==> src/rtl/fifo_pkg.sv <==
// Shared types and sizing for the FIFO: RAM geometry, pointer and occupancy-state types.
package fifo_pkg;
    localparam int MATRIX_SIZE = 16;
    localparam int DATA_W      = 8;
    localparam int ADDR_W      = $clog2(MATRIX_SIZE);

    typedef logic [DATA_W-1:0] data_t;
    typedef logic [ADDR_W-1:0] M_address_t;
    // One extra MSB so that equal low bits can be told apart as full vs empty.
    typedef logic [ADDR_W:0]   ptr_t;

    typedef enum logic [1:0] {EMPTY, PARTIAL, FULL} fifo_state_t;
endpackage

==> src/rtl/fifo_ptr.sv <==
// Wrap-around FIFO pointer: advances by one per accepted operation, MSB toggles on wrap.
module fifo_ptr
    import fifo_pkg::*;
(
    input  logic clk,
    input  logic rst,
    input  logic inc,
    output ptr_t ptr
);

    always_ff @(posedge clk) begin
        if (rst) begin
            ptr <= '0;
        end else if (inc) begin
            ptr <= ptr + ptr_t'(1);
        end
    end

endmodule

==> src/rtl/fifo_ctrl.sv <==
// FIFO pointer/flag controller: gates push/pop into RAM enables, tracks occupancy with a
// three-state FSM, and raises sticky overflow/underflow flags.
module fifo_ctrl
    import fifo_pkg::*;
#(
    parameter int DEPTH = MATRIX_SIZE,
    parameter int AW    = $clog2(DEPTH)
) (
    input  logic          clk,
    input  logic          rst,
    input  logic          push,
    input  logic          pop,
    output logic          wr_en,
    output logic          rd_en,
    output logic [AW-1:0] count_push,
    output logic [AW-1:0] count_pop,
    output logic          full,
    output logic          empty,
    output logic [AW:0]   usedw,
    output logic          data_valid,
    output logic          overflow,
    output logic          underflow,
    output fifo_state_t   state
);

    fifo_state_t state_next;
    logic [AW:0] usedw_next;
    ptr_t        wr_ptr;
    ptr_t        rd_ptr;

    // Flags come from the registered state, so the enables never depend on this cycle's ops.
    assign full  = (state == FULL);
    assign empty = (state == EMPTY);
    assign wr_en = push & ~full;
    assign rd_en = pop & ~empty;

    fifo_ptr u_wr_ptr (
        .clk (clk),
        .rst (rst),
        .inc (wr_en),
        .ptr (wr_ptr)
    );

    fifo_ptr u_rd_ptr (
        .clk (clk),
        .rst (rst),
        .inc (rd_en),
        .ptr (rd_ptr)
    );

    assign count_push = wr_ptr[AW-1:0];
    assign count_pop  = rd_ptr[AW-1:0];

    always_ff @(posedge clk) begin
        if (rst) begin
            state      <= EMPTY;
            usedw      <= '0;
            data_valid <= 1'b0;
            overflow   <= 1'b0;
            underflow  <= 1'b0;
        end else begin
            state      <= state_next;
            usedw      <= usedw_next;
            data_valid <= rd_en;
            overflow   <= overflow | (push & full);
            underflow  <= underflow | (pop & empty);
        end
    end

    always_comb begin
        state_next = state;
        usedw_next = usedw;
        if (wr_en && !rd_en) begin
            usedw_next = usedw + (AW+1)'(1);
        end else if (rd_en && !wr_en) begin
            usedw_next = usedw - (AW+1)'(1);
        end
        case (state)
            EMPTY: begin
                if (wr_en) begin
                    state_next = (DEPTH == 1) ? FULL : PARTIAL;
                end
            end
            PARTIAL: begin
                if (wr_en && !rd_en && usedw == (AW+1)'(DEPTH-1)) begin
                    state_next = FULL;
                end else if (rd_en && !wr_en && usedw == (AW+1)'(1)) begin
                    state_next = EMPTY;
                end
            end
            FULL: begin
                if (rd_en) begin
                    state_next = PARTIAL;
                end
            end
            default: state_next = EMPTY;
        endcase
    end

endmodule

==> config.mk <==
export PLATFORM = ihp-sg13g2
export DESIGN_NAME = fifo_ctrl
export DESIGN_NICKNAME = d
export VERILOG_FILES = /design/src/rtl/fifo_pkg.sv /design/src/rtl/fifo_ptr.sv /design/src/rtl/fifo_ctrl.sv
export SDC_FILE = /design/constraint.sdc
export NUM_CORES = 1
export LEC_CHECK = 0
export BUFFER_PORTS_ARGS = -buffer_cell sg13g2_buf_4
export CAP_MARGIN = 5
export CORE_MARGIN = 20
export CORE_UTILIZATION = 35
export CTS_BUF_LIST = sg13g2_buf_8
export CTS_CLUSTER_DIAMETER = 200
export DETAILED_ROUTE_END_ITERATION = 12
export GPL_TIMING_DRIVEN = 1
export PLACE_DENSITY_LB_ADDON = 0.1
export SYNTH_ARGS = -nofsm -noshare
export SYNTH_HDL_FRONTEND = slang
export SYNTH_SLANG_ARGS = --single-unit
export TNS_END_PERCENT = 50
==> constraint.sdc <==
create_clock -name clk -period 1.16 [get_ports clk]
set_input_delay 0.116 -clock clk [delete_from_list [all_inputs] [get_ports clk]]
set_output_delay 0.116 -clock clk [all_outputs]
set_load 0.05 [all_outputs]
==> flow_metrics.tcl, run 1 <==
set metrics [dict create \
    grt_max_degree 9 \
    hold_start "rst" \
    r2r_end "usedw[1]$_SDFFE_PP0P_" \
    drtPass1Iterations 4 \
    coreArea_um2 4830 \
    crit_fanout 7 \
    r2r_start "state[0]$_SDFFE_PP0P_" \
    status "complete, no violations" \
    regToRegSetupSlack_ns 0.13 \
    ys_top_cells_by_area "dfrbpq_1, nor2_1, xnor2_1" \
    drv_fanout 0 \
    post-route-min-period_ns 1.10 \
    hold_violations 0 \
    clk_pin_slew_ns 0.03 \
    clkSinkCount 18 \
    fillers 304 \
    crit_required_ns 1.04 \
    tightestPinTransition_ns 0.361 \
    yosysSeqAreaShare_pct 49.3 \
    grt_pass1_wl_um 5410 \
    pwr_density_cell_nw_per_um2 677 \
    wire_per_inst_um 20.4 \
    final_cell_mix "buf_4, nor2_1, dfrbpq_1, tiehi, inv_1" \
    place_congestion 0.494 \
    cp-start-kind "flop" \
    initial_core_util_pct 37.0 \
    cp_slowest_stage_delay_ns 0.31 \
    htree_levels 2 \
    via_per_inst 5.16 \
    setup_viol 0 \
    final_nets 171 \
    end_kind "primary output" \
    grt_pass1_vias 863 \
    hold_path_class "primary input to flop" \
    wl_um 3400 \
    cts-buffers-inserted 5 \
    antenna_cells 0 \
    multi_input_area_um2 806 \
    relSlewSlack_pct 85.6 \
    initialDrtViolationCount 33 \
    synth_top_area_share_pct 49.3 \
    ys_types 27 \
    critical_path_buf_inv_count 3 \
    grt_setup_unrepaired "true" \
    hpwl_um 2680 \
    ctsHoldBuffers 0 \
    cap_violations 0 \
    crit_path_end "rd_en" \
    antenna_found_initial 0 \
    drc 0 \
    drv_slew 0 \
    ir_drop_mv 6.76 \
    grt.total_usage_pct 4.02 \
    ys_warn_count 1 \
    io_pins 26 \
    syn_area_per_cell_um2 16.1 \
    areaGrowthSynthToFinish_pct 36.5 \
    gr-total-overflow 0 \
    cp.arrival_ns 0.98 \
    mappedNetlistArea_um2 1790 \
    synthFlopType "dfrbpq_1" \
    leakage_nw 159 \
    fin_crit_sh_pct 94.5 \
    cp.depth 4 \
    worstSkewPairLatency_ns 0.14 \
    fmax_mhz 912 \
    crit_family "buffers and inverters" \
    clk_path_buf_depth 2 \
    whs_ns 0.133 \
    crit_path_start "state[0]$_SDFFE_PP0P_" \
    drtAntennaViolNets 0 \
    die_w_um 111 \
    dieArea_um2 12400 \
    path_cells "o21ai_1 > buf_1 > inv_1 > buf_4" \
    root_buffer "buf_8" \
    drive_gt1_share_pct 19.8 \
    regArea_um2 882 \
    yosys_register_bits 18 \
    n_tap_cell 0 \
    fin_skew_ns 0.00278 \
    cp_slowest_cell "o21ai_1" \
    vias 861 \
    rows 18 \
    die_h_um 111 \
    timing.setup.tns_ns 0 \
    r2r_cells 4 \
    yosysTopAreaCell "dfrbpq_1" \
    portBuffers 25 \
    cts_tree "built" \
    mostFrequentLayoutCell "buf_4" \
    synth_cells 111 \
    path_class "flop to primary output" \
]
-- per-stage QoR --
stage	instance area [um2]	utilization (%)	power (mW)	cells	setup slack, ns
4_1_cts	2420	50.2	1.67	165	0.00741
5_1_grt	2440	50.5	1.71	167	-0.0136
6_report	2440	50.5	1.65	167	0.0640
3_5_place_dp	2300	47.5	1.17	158	0.129
3_3_place_gp	2300	47.5	1.17	158	0.135
2_1_floorplan	1910	-	1.08	128	0.0544
-- timing repair --
item                                    in CTS  in global routing
endpoints found under the setup margin       0                  2
setup buffers                                0                  2
resized for setup                            0                  1
-- per-layer routing --
metal	vias up	GRT usage, %	routed length (um)
Metal1	482	-	-
Metal3	6	6.28	1520
Metal4	0	0	37
Metal5	-	0	0
Metal2	373	10.3	1850
-- power by group --
part           internal [mW]  switching, mW  total, mW
registers              0.886         0.0244      0.911
logic                 0.0991          0.150      0.249
clock network          0.322          0.170      0.492
total                   1.31          0.344       1.65
-- cells by family (layout without fill, tap and decap cells) --
group                  count (synthesis)  after routing  synth area share, %
AND/OR/NAND/NOR                       53             53                 26.8
flip-flops                            18             18                 49.3
AO/OA/AOI/OAI                         14             14                 8.02
buffers and inverters                 13             52                 5.18
XOR/XNOR                              10             10                 8.12
multiplexers                           2              2                 2.13
other                                  1             18                0.406
-- area by class of cell --
| cell class | count | area share (%) |
|---|---|---|
| Clock buffer | 5 | 4.83 |
| Multi-Input combinational cell | 79 | 33.0 |
| Tie cell | 18 | 5.35 |
| Timing Repair Buffer | 36 | 18.2 |
| Inverter | 9 | 2.01 |
| Clock inverter | 2 | 0.446 |
| Sequential cell | 18 | 36.1 |
-- worst min path at each step --
stage	depth (start not counted)	slack [ns]	to
6_report	2	0.13	usedw[0]$_SDFFE_PP0P_
5_1_grt	2	0.14	usedw[0]$_SDFFE_PP0P_
4_1_cts	2	0.13	usedw[0]$_SDFFE_PP0P_
3_5_place_dp	2	0.28	usedw[0]$_SDFFE_PP0P_
3_3_place_gp	2	0.28	overflow$_SDFF_PP0_
2_1_floorplan	2	0.24	underflow$_SDFF_PP0_
-- worst reg2reg max path: stages (launching register included) --
cell and delay (ns):
dfrbpq_1 0.18, o21ai_1 0.31, and3_1 0.20, a22oi_1 0.08, mux2_1 0.15
-- cell usage after synthesis, types with 3 or more instances --
library cell,n
o21ai_1,5
or3_1,4
xor2_1,5
and3_1,3
dfrbpq_1,18
nor3_1,5
nor2_1,22
a21oi_1,5
nor2b_1,4
xnor2_1,5
nand4_1,5
and2_1,3
inv_1,9
-- flip-flops by register name, indices dropped and copies added, names as in the netlist --
| register | cells |
|---|---|
| underflow | 1 |
| state | 2 |
| u_wr_ptr.ptr | 4 |
| usedw | 5 |
| overflow | 1 |
| u_rd_ptr.ptr | 4 |
| data_valid | 1 |
(Power assumes the default switching activity.)
==> run 2: changes to the inputs <==
--- a/config.mk
+++ b/config.mk
@@ -7,7 +7,7 @@
 export LEC_CHECK = 0
 export BUFFER_PORTS_ARGS = -buffer_cell sg13g2_buf_4
 export CAP_MARGIN = 5
-export CORE_MARGIN = 20
+export CORE_MARGIN = 18
 export CORE_UTILIZATION = 35
 export CTS_BUF_LIST = sg13g2_buf_8
 export CTS_CLUSTER_DIAMETER = 200
==> flow_metrics.tcl, run 2 (synthesized netlist as in run 1, its figures left out) <==
set metrics [dict create \
    status "complete, no violations" \
    drc 0 \
    htree_levels 2 \
    tightestPinTransition_ns 0.299 \
    crit_path_end "rd_en" \
    r2r_cells 5 \
    cp_slowest_stage_delay_ns 0.26 \
    clk_path_buf_depth 2 \
    wire_per_inst_um 20.2 \
    crit_fanout 6 \
    hold_violations 0 \
    hold_path_class "primary input to flop" \
    r2r_start "state[0]$_SDFFE_PP0P_" \
    drtAntennaViolNets 0 \
    die_w_um 107 \
    end_kind "primary output" \
    clk_pin_slew_ns 0.03 \
    initial_core_util_pct 37.0 \
    fin_skew_ns 0.00176 \
    final_cells 164 \
    ctsHoldBuffers 0 \
    io_pins 26 \
    crit_path_start "state[0]$_SDFFE_PP0P_" \
    cts-buffers-inserted 5 \
    via_per_inst 5.09 \
    fmax_mhz 939 \
    mostFrequentLayoutCell "buf_4" \
    drive_gt1_share_pct 20.7 \
    wl_um 3310 \
    drv_fanout 0 \
    cp-start-kind "flop" \
    areaGrowthSynthToFinish_pct 35.4 \
    n_tap_cell 0 \
    coreArea_um2 4830 \
    initialDrtViolationCount 44 \
    setup_viol 0 \
    grt_pass1_wl_um 5360 \
    grt_pass1_vias 860 \
    cap_violations 0 \
    largestRegisters "usedw x5, u_rd_ptr.ptr x4, u_wr_ptr.ptr x4" \
    path_class "flop to primary output" \
    largest_reg_flops 5 \
    drv_slew 0 \
    antenna_cells 0 \
    hpwl_um 2660 \
    cts_tree "built" \
    cp_slowest_cell "o21ai_1" \
    post-route-min-period_ns 1.06 \
    rows 18 \
    crit_required_ns 1.04 \
    clkSinkCount 18 \
    timing.setup.tns_ns 0 \
    dieArea_um2 11500 \
    final_nets 168 \
    ir_drop_mv 6.12 \
    die_h_um 107 \
    relSlewSlack_pct 88.1 \
    drtPass1Iterations 3 \
    regToRegSetupSlack_ns 0.12 \
    place_congestion 0.472 \
    post-place-cells 157 \
    r2r_end "usedw[0]$_SDFFE_PP0P_" \
    root_buffer "buf_8" \
    whs_ns 0.124 \
    antenna_found_initial 0 \
    pwr_density_cell_nw_per_um2 682 \
    fin_crit_sh_pct 91.8 \
    path_cells "o21ai_1 > buf_1 > inv_1 > buf_4" \
    vias 835 \
    cp.arrival_ns 0.95 \
    grt.total_usage_pct 4.41 \
    grt_setup_unrepaired "false" \
    portBuffers 25 \
    final_cell_mix "buf_4, nor2_1, dfrbpq_1, tiehi, inv_1" \
    regMostFlops "usedw" \
    gr-total-overflow 0 \
    worstSkewPairLatency_ns 0.14 \
    leakage_nw 163 \
    grt_max_degree 9 \
]
[run 2: cell count changes in the layout (fill, tap and decap cells not counted)]
cell   previous run  this run
buf_1            10         6
buf_2             1         2
[run 2: critical path, delay by kind of cell, from the launching register on]
kind	cells	cell delay, ns
buffers and inverters	3	0.38
AO/OA/AOI/OAI	1	0.26
flip-flops	1	0.17
[run 2: worst min-delay path by stage]
stage	from	endpoint	slack, ns	cells past startpoint
after detailed placement	rst	overflow$_SDFF_PP0_	0.27	2
after floorplan	pop	underflow$_SDFF_PP0_	0.24	2
after CTS	rst	overflow$_SDFF_PP0_	0.12	2
after global routing	rst	overflow$_SDFF_PP0_	0.12	2
final	rst	overflow$_SDFF_PP0_	0.12	2
after global placement	rst	overflow$_SDFF_PP0_	0.27	2
[run 2: repair_timing]
item,in CTS,in global routing
resized for setup,0,2
setup endpoints to repair,0,1
setup buffers,0,0
[run 2: final cells by class]
cell class / instances / area (um2)
fill: 292 / 2410
sequential: 18 / 882
multi-input combinational: 79 / 806
timing repair buffer: 33 / 425
tie: 18 / 131
clock buffer: 5 / 118
inverter: 9 / 49.0
clock inverter: 2 / 10.9
[run 2: where the power goes]
part           internal [mW]  switching [mW]
clock network          0.322           0.169
registers              0.887          0.0267
logic                 0.0978           0.148
total                   1.31           0.344
[run 2: routing by layer]
layer	share of wire, %	vias up	wire [um]	global-route usage [%]
Metal3	44	8	1470	6.75
Metal5	0	-	0	0
Metal2	54	355	1790	11.5
Metal1	-	472	-	-
Metal4	1.6	0	52	0
[run 2: metrics by stage]
stage	utilization, %	power, mW	cell area (um2)	worst slack, ns
detailed placement	47.3	1.17	2290	0.120
global route	50.1	1.72	2420	0.00379
global placement	47.3	1.16	2290	0.140
finish	50.1	1.65	2420	0.0951
floorplan	-	1.08	1910	0.0544
CTS	50.0	1.67	2420	0.0246
==> run 3: changes to the inputs <==
--- a/config.mk
+++ b/config.mk
@@ -5,7 +5,7 @@
 export SDC_FILE = /design/constraint.sdc
 export NUM_CORES = 1
 export LEC_CHECK = 0
-export BUFFER_PORTS_ARGS = -buffer_cell sg13g2_buf_4
+export BUFFER_PORTS_ARGS = -buffer_cell sg13g2_buf_2
 export CAP_MARGIN = 5
 export CORE_MARGIN = 18
 export CORE_UTILIZATION = 35
==> flow_metrics.tcl, run 3 (synthesized netlist as in run 1, its figures left out) <==
set metrics [dict create \
    initialDrtViolationCount 32 \
    timing.setup.tns_ns 0 \
    fin_skew_ns 0.00120 \
    hold_violations 0 \
    utilization_pct 47.7 \
    p_sw_uw 334 \
    grt_pass1_vias 855 \
    place_congestion 0.471 \
    drtPass1Iterations 4 \
    drtAntennaViolNets 0 \
    post-route-min-period_ns 1.05 \
    clockPowerShare_pct 30.0 \
    wl_metal4_um 27 \
    ir_drop_mv 4.02 \
    ctsHoldBuffers 0 \
    areaGrowthSynthToFinish_pct 28.9 \
    grt_max_degree 9 \
    p_seq_share_pct 56.1 \
    wl_um 3130 \
    drive_gt1_share_pct 20.5 \
    drv_slew 0 \
    cp.arrival_ns 0.93 \
    largestRegisters "usedw x5, u_rd_ptr.ptr x4, u_wr_ptr.ptr x4" \
    wl_metal3_um 1390 \
    drv_fanout 0 \
    grt.total_usage_pct 4.10 \
    htree_levels 2 \
    final_cells 166 \
    crit_fanout 8 \
    hpwl_um 2530 \
    leakage_nw 168 \
    cp-start-kind "flop" \
    die_h_um 107 \
    crit_required_ns 1.04 \
    power_switching_share_pct 20.6 \
    die_w_um 107 \
    setup_viol 0 \
    grt_setup_unrepaired "false" \
    relSlewSlack_pct 87.0 \
    antenna_found_initial 0 \
    portBuffers 25 \
    io_pins 26 \
    gr-total-overflow 0 \
    pwr_density_cell_nw_per_um2 704 \
    hold_path_class "primary input to flop" \
    power_frac_comb_pct 13.9 \
    cap_violations 0 \
    status "complete, no violations" \
    coreArea_um2 4830 \
    path_class "flop to primary output" \
    antenna_cells 0 \
    rows 18 \
    worstSkewPairLatency_ns 0.14 \
    tightestPinTransition_ns 0.327 \
    p_int_mw 1.29 \
    largest_reg_flops 5 \
    final_cell_mix "buf_2, nor2_1, dfrbpq_1, tiehi, inv_1" \
    drc 0 \
    regMostFlops "usedw" \
    n_tap_cell 0 \
    initial_core_util_pct 37.0 \
    mostFrequentLayoutCell "buf_2" \
    grt_pass1_wl_um 5090 \
    root_buffer "buf_8" \
    fmax_mhz 953 \
    cts_tree "built" \
    cts-buffers-inserted 5 \
    clk_path_buf_depth 2 \
    clkSinkCount 18 \
    post-place-cells 157 \
    dieArea_um2 11500 \
    fin_crit_sh_pct 90.4 \
    clk_pin_slew_ns 0.02 \
    final_nets 170 \
    metal2_length_um 1720 \
    vias 825 \
    wire_per_inst_um 18.9 \
    end_kind "primary output" \
    via_per_inst 4.97 \
    fillers 293 \
]
run 3: cell count changes in the layout (fill, tap and decap cells not counted):
cell,before,now
buf_1,6,8
buf_2,2,26
buf_4,25,1
run 3: stage by stage:
stage | hold slack (ns) | power, mW | area, um2 | worst slack (ns)
after floorplan | 0.236 | 1.08 | 1910 | 0.0544
after global placement | 0.271 | 1.14 | 2150 | 0.132
after detailed placement | 0.271 | 1.14 | 2150 | 0.119
after CTS | 0.125 | 1.63 | 2280 | 0.0215
after global routing | 0.129 | 1.68 | 2300 | 0.0259
final | 0.133 | 1.62 | 2300 | 0.111
run 3: layout make-up:
| cell class | count | area [um2] | share of cell area, % |
|---|---|---|---|
| repair buffers | 35 | 308 | 13.4 |
| tie cells | 18 | 131 | 5.67 |
| inverters | 9 | 49.0 | 2.13 |
| flip-flops and latches | 18 | 882 | 38.3 |
| clock buffers | 5 | 118 | 5.12 |
| clock inverters | 2 | 10.9 | 0.472 |
| multi-input cells | 79 | 806 | 35.0 |
run 3: layer usage:
metal   up-vias  share of wire [%]  GRT usage, %
Metal3        8                 44          6.49
Metal1      476                  -             -
Metal2      341                 55          10.4
Metal5        -                  0             0
Metal4        0               0.86             0
run 3: critical path, stage by stage, from the launching register on:
cell      delay (ns)
dfrbpq_1        0.18
buf_1           0.17
nand2b_2        0.10
nand2_1         0.07
buf_1           0.11
inv_1           0.04
buf_2           0.13
run 3: power groups by stage:
stage | clock, mW | sequential [mW] | combinational [mW]
2_1_floorplan | 0 | 0.975 | 0.106
3_3_place_gp | 0 | 0.918 | 0.224
3_5_place_dp | 0 | 0.917 | 0.224
4_1_cts | 0.496 | 0.911 | 0.226
5_1_grt | 0.523 | 0.914 | 0.246
6_report | 0.487 | 0.910 | 0.225
run 3: path summary, 6_finish.rpt:
| check | start | to | slack (ns) | depth (start not counted) |
|---|---|---|---|---|
| max reg2reg | state[1]$_SDFFE_PP0P_ | usedw[1]$_SDFFE_PP0P_ | 0.15 | 4 |
| max | state[1]$_SDFFE_PP0P_ | wr_en | 0.11 | 6 |
| min | rst | overflow$_SDFF_PP0_ | 0.13 | 2 |
| min reg2reg | underflow$_SDFF_PP0_ | underflow$_SDFF_PP0_ | 0.28 | 2 |
run 3: timing repair:
action                                  CTS  global route
hold endpoints to repair                  0             0
pin swaps                                 0             1
endpoints found under the setup margin    1             2
resized for setup                         1             2
setup buffers                             0             2
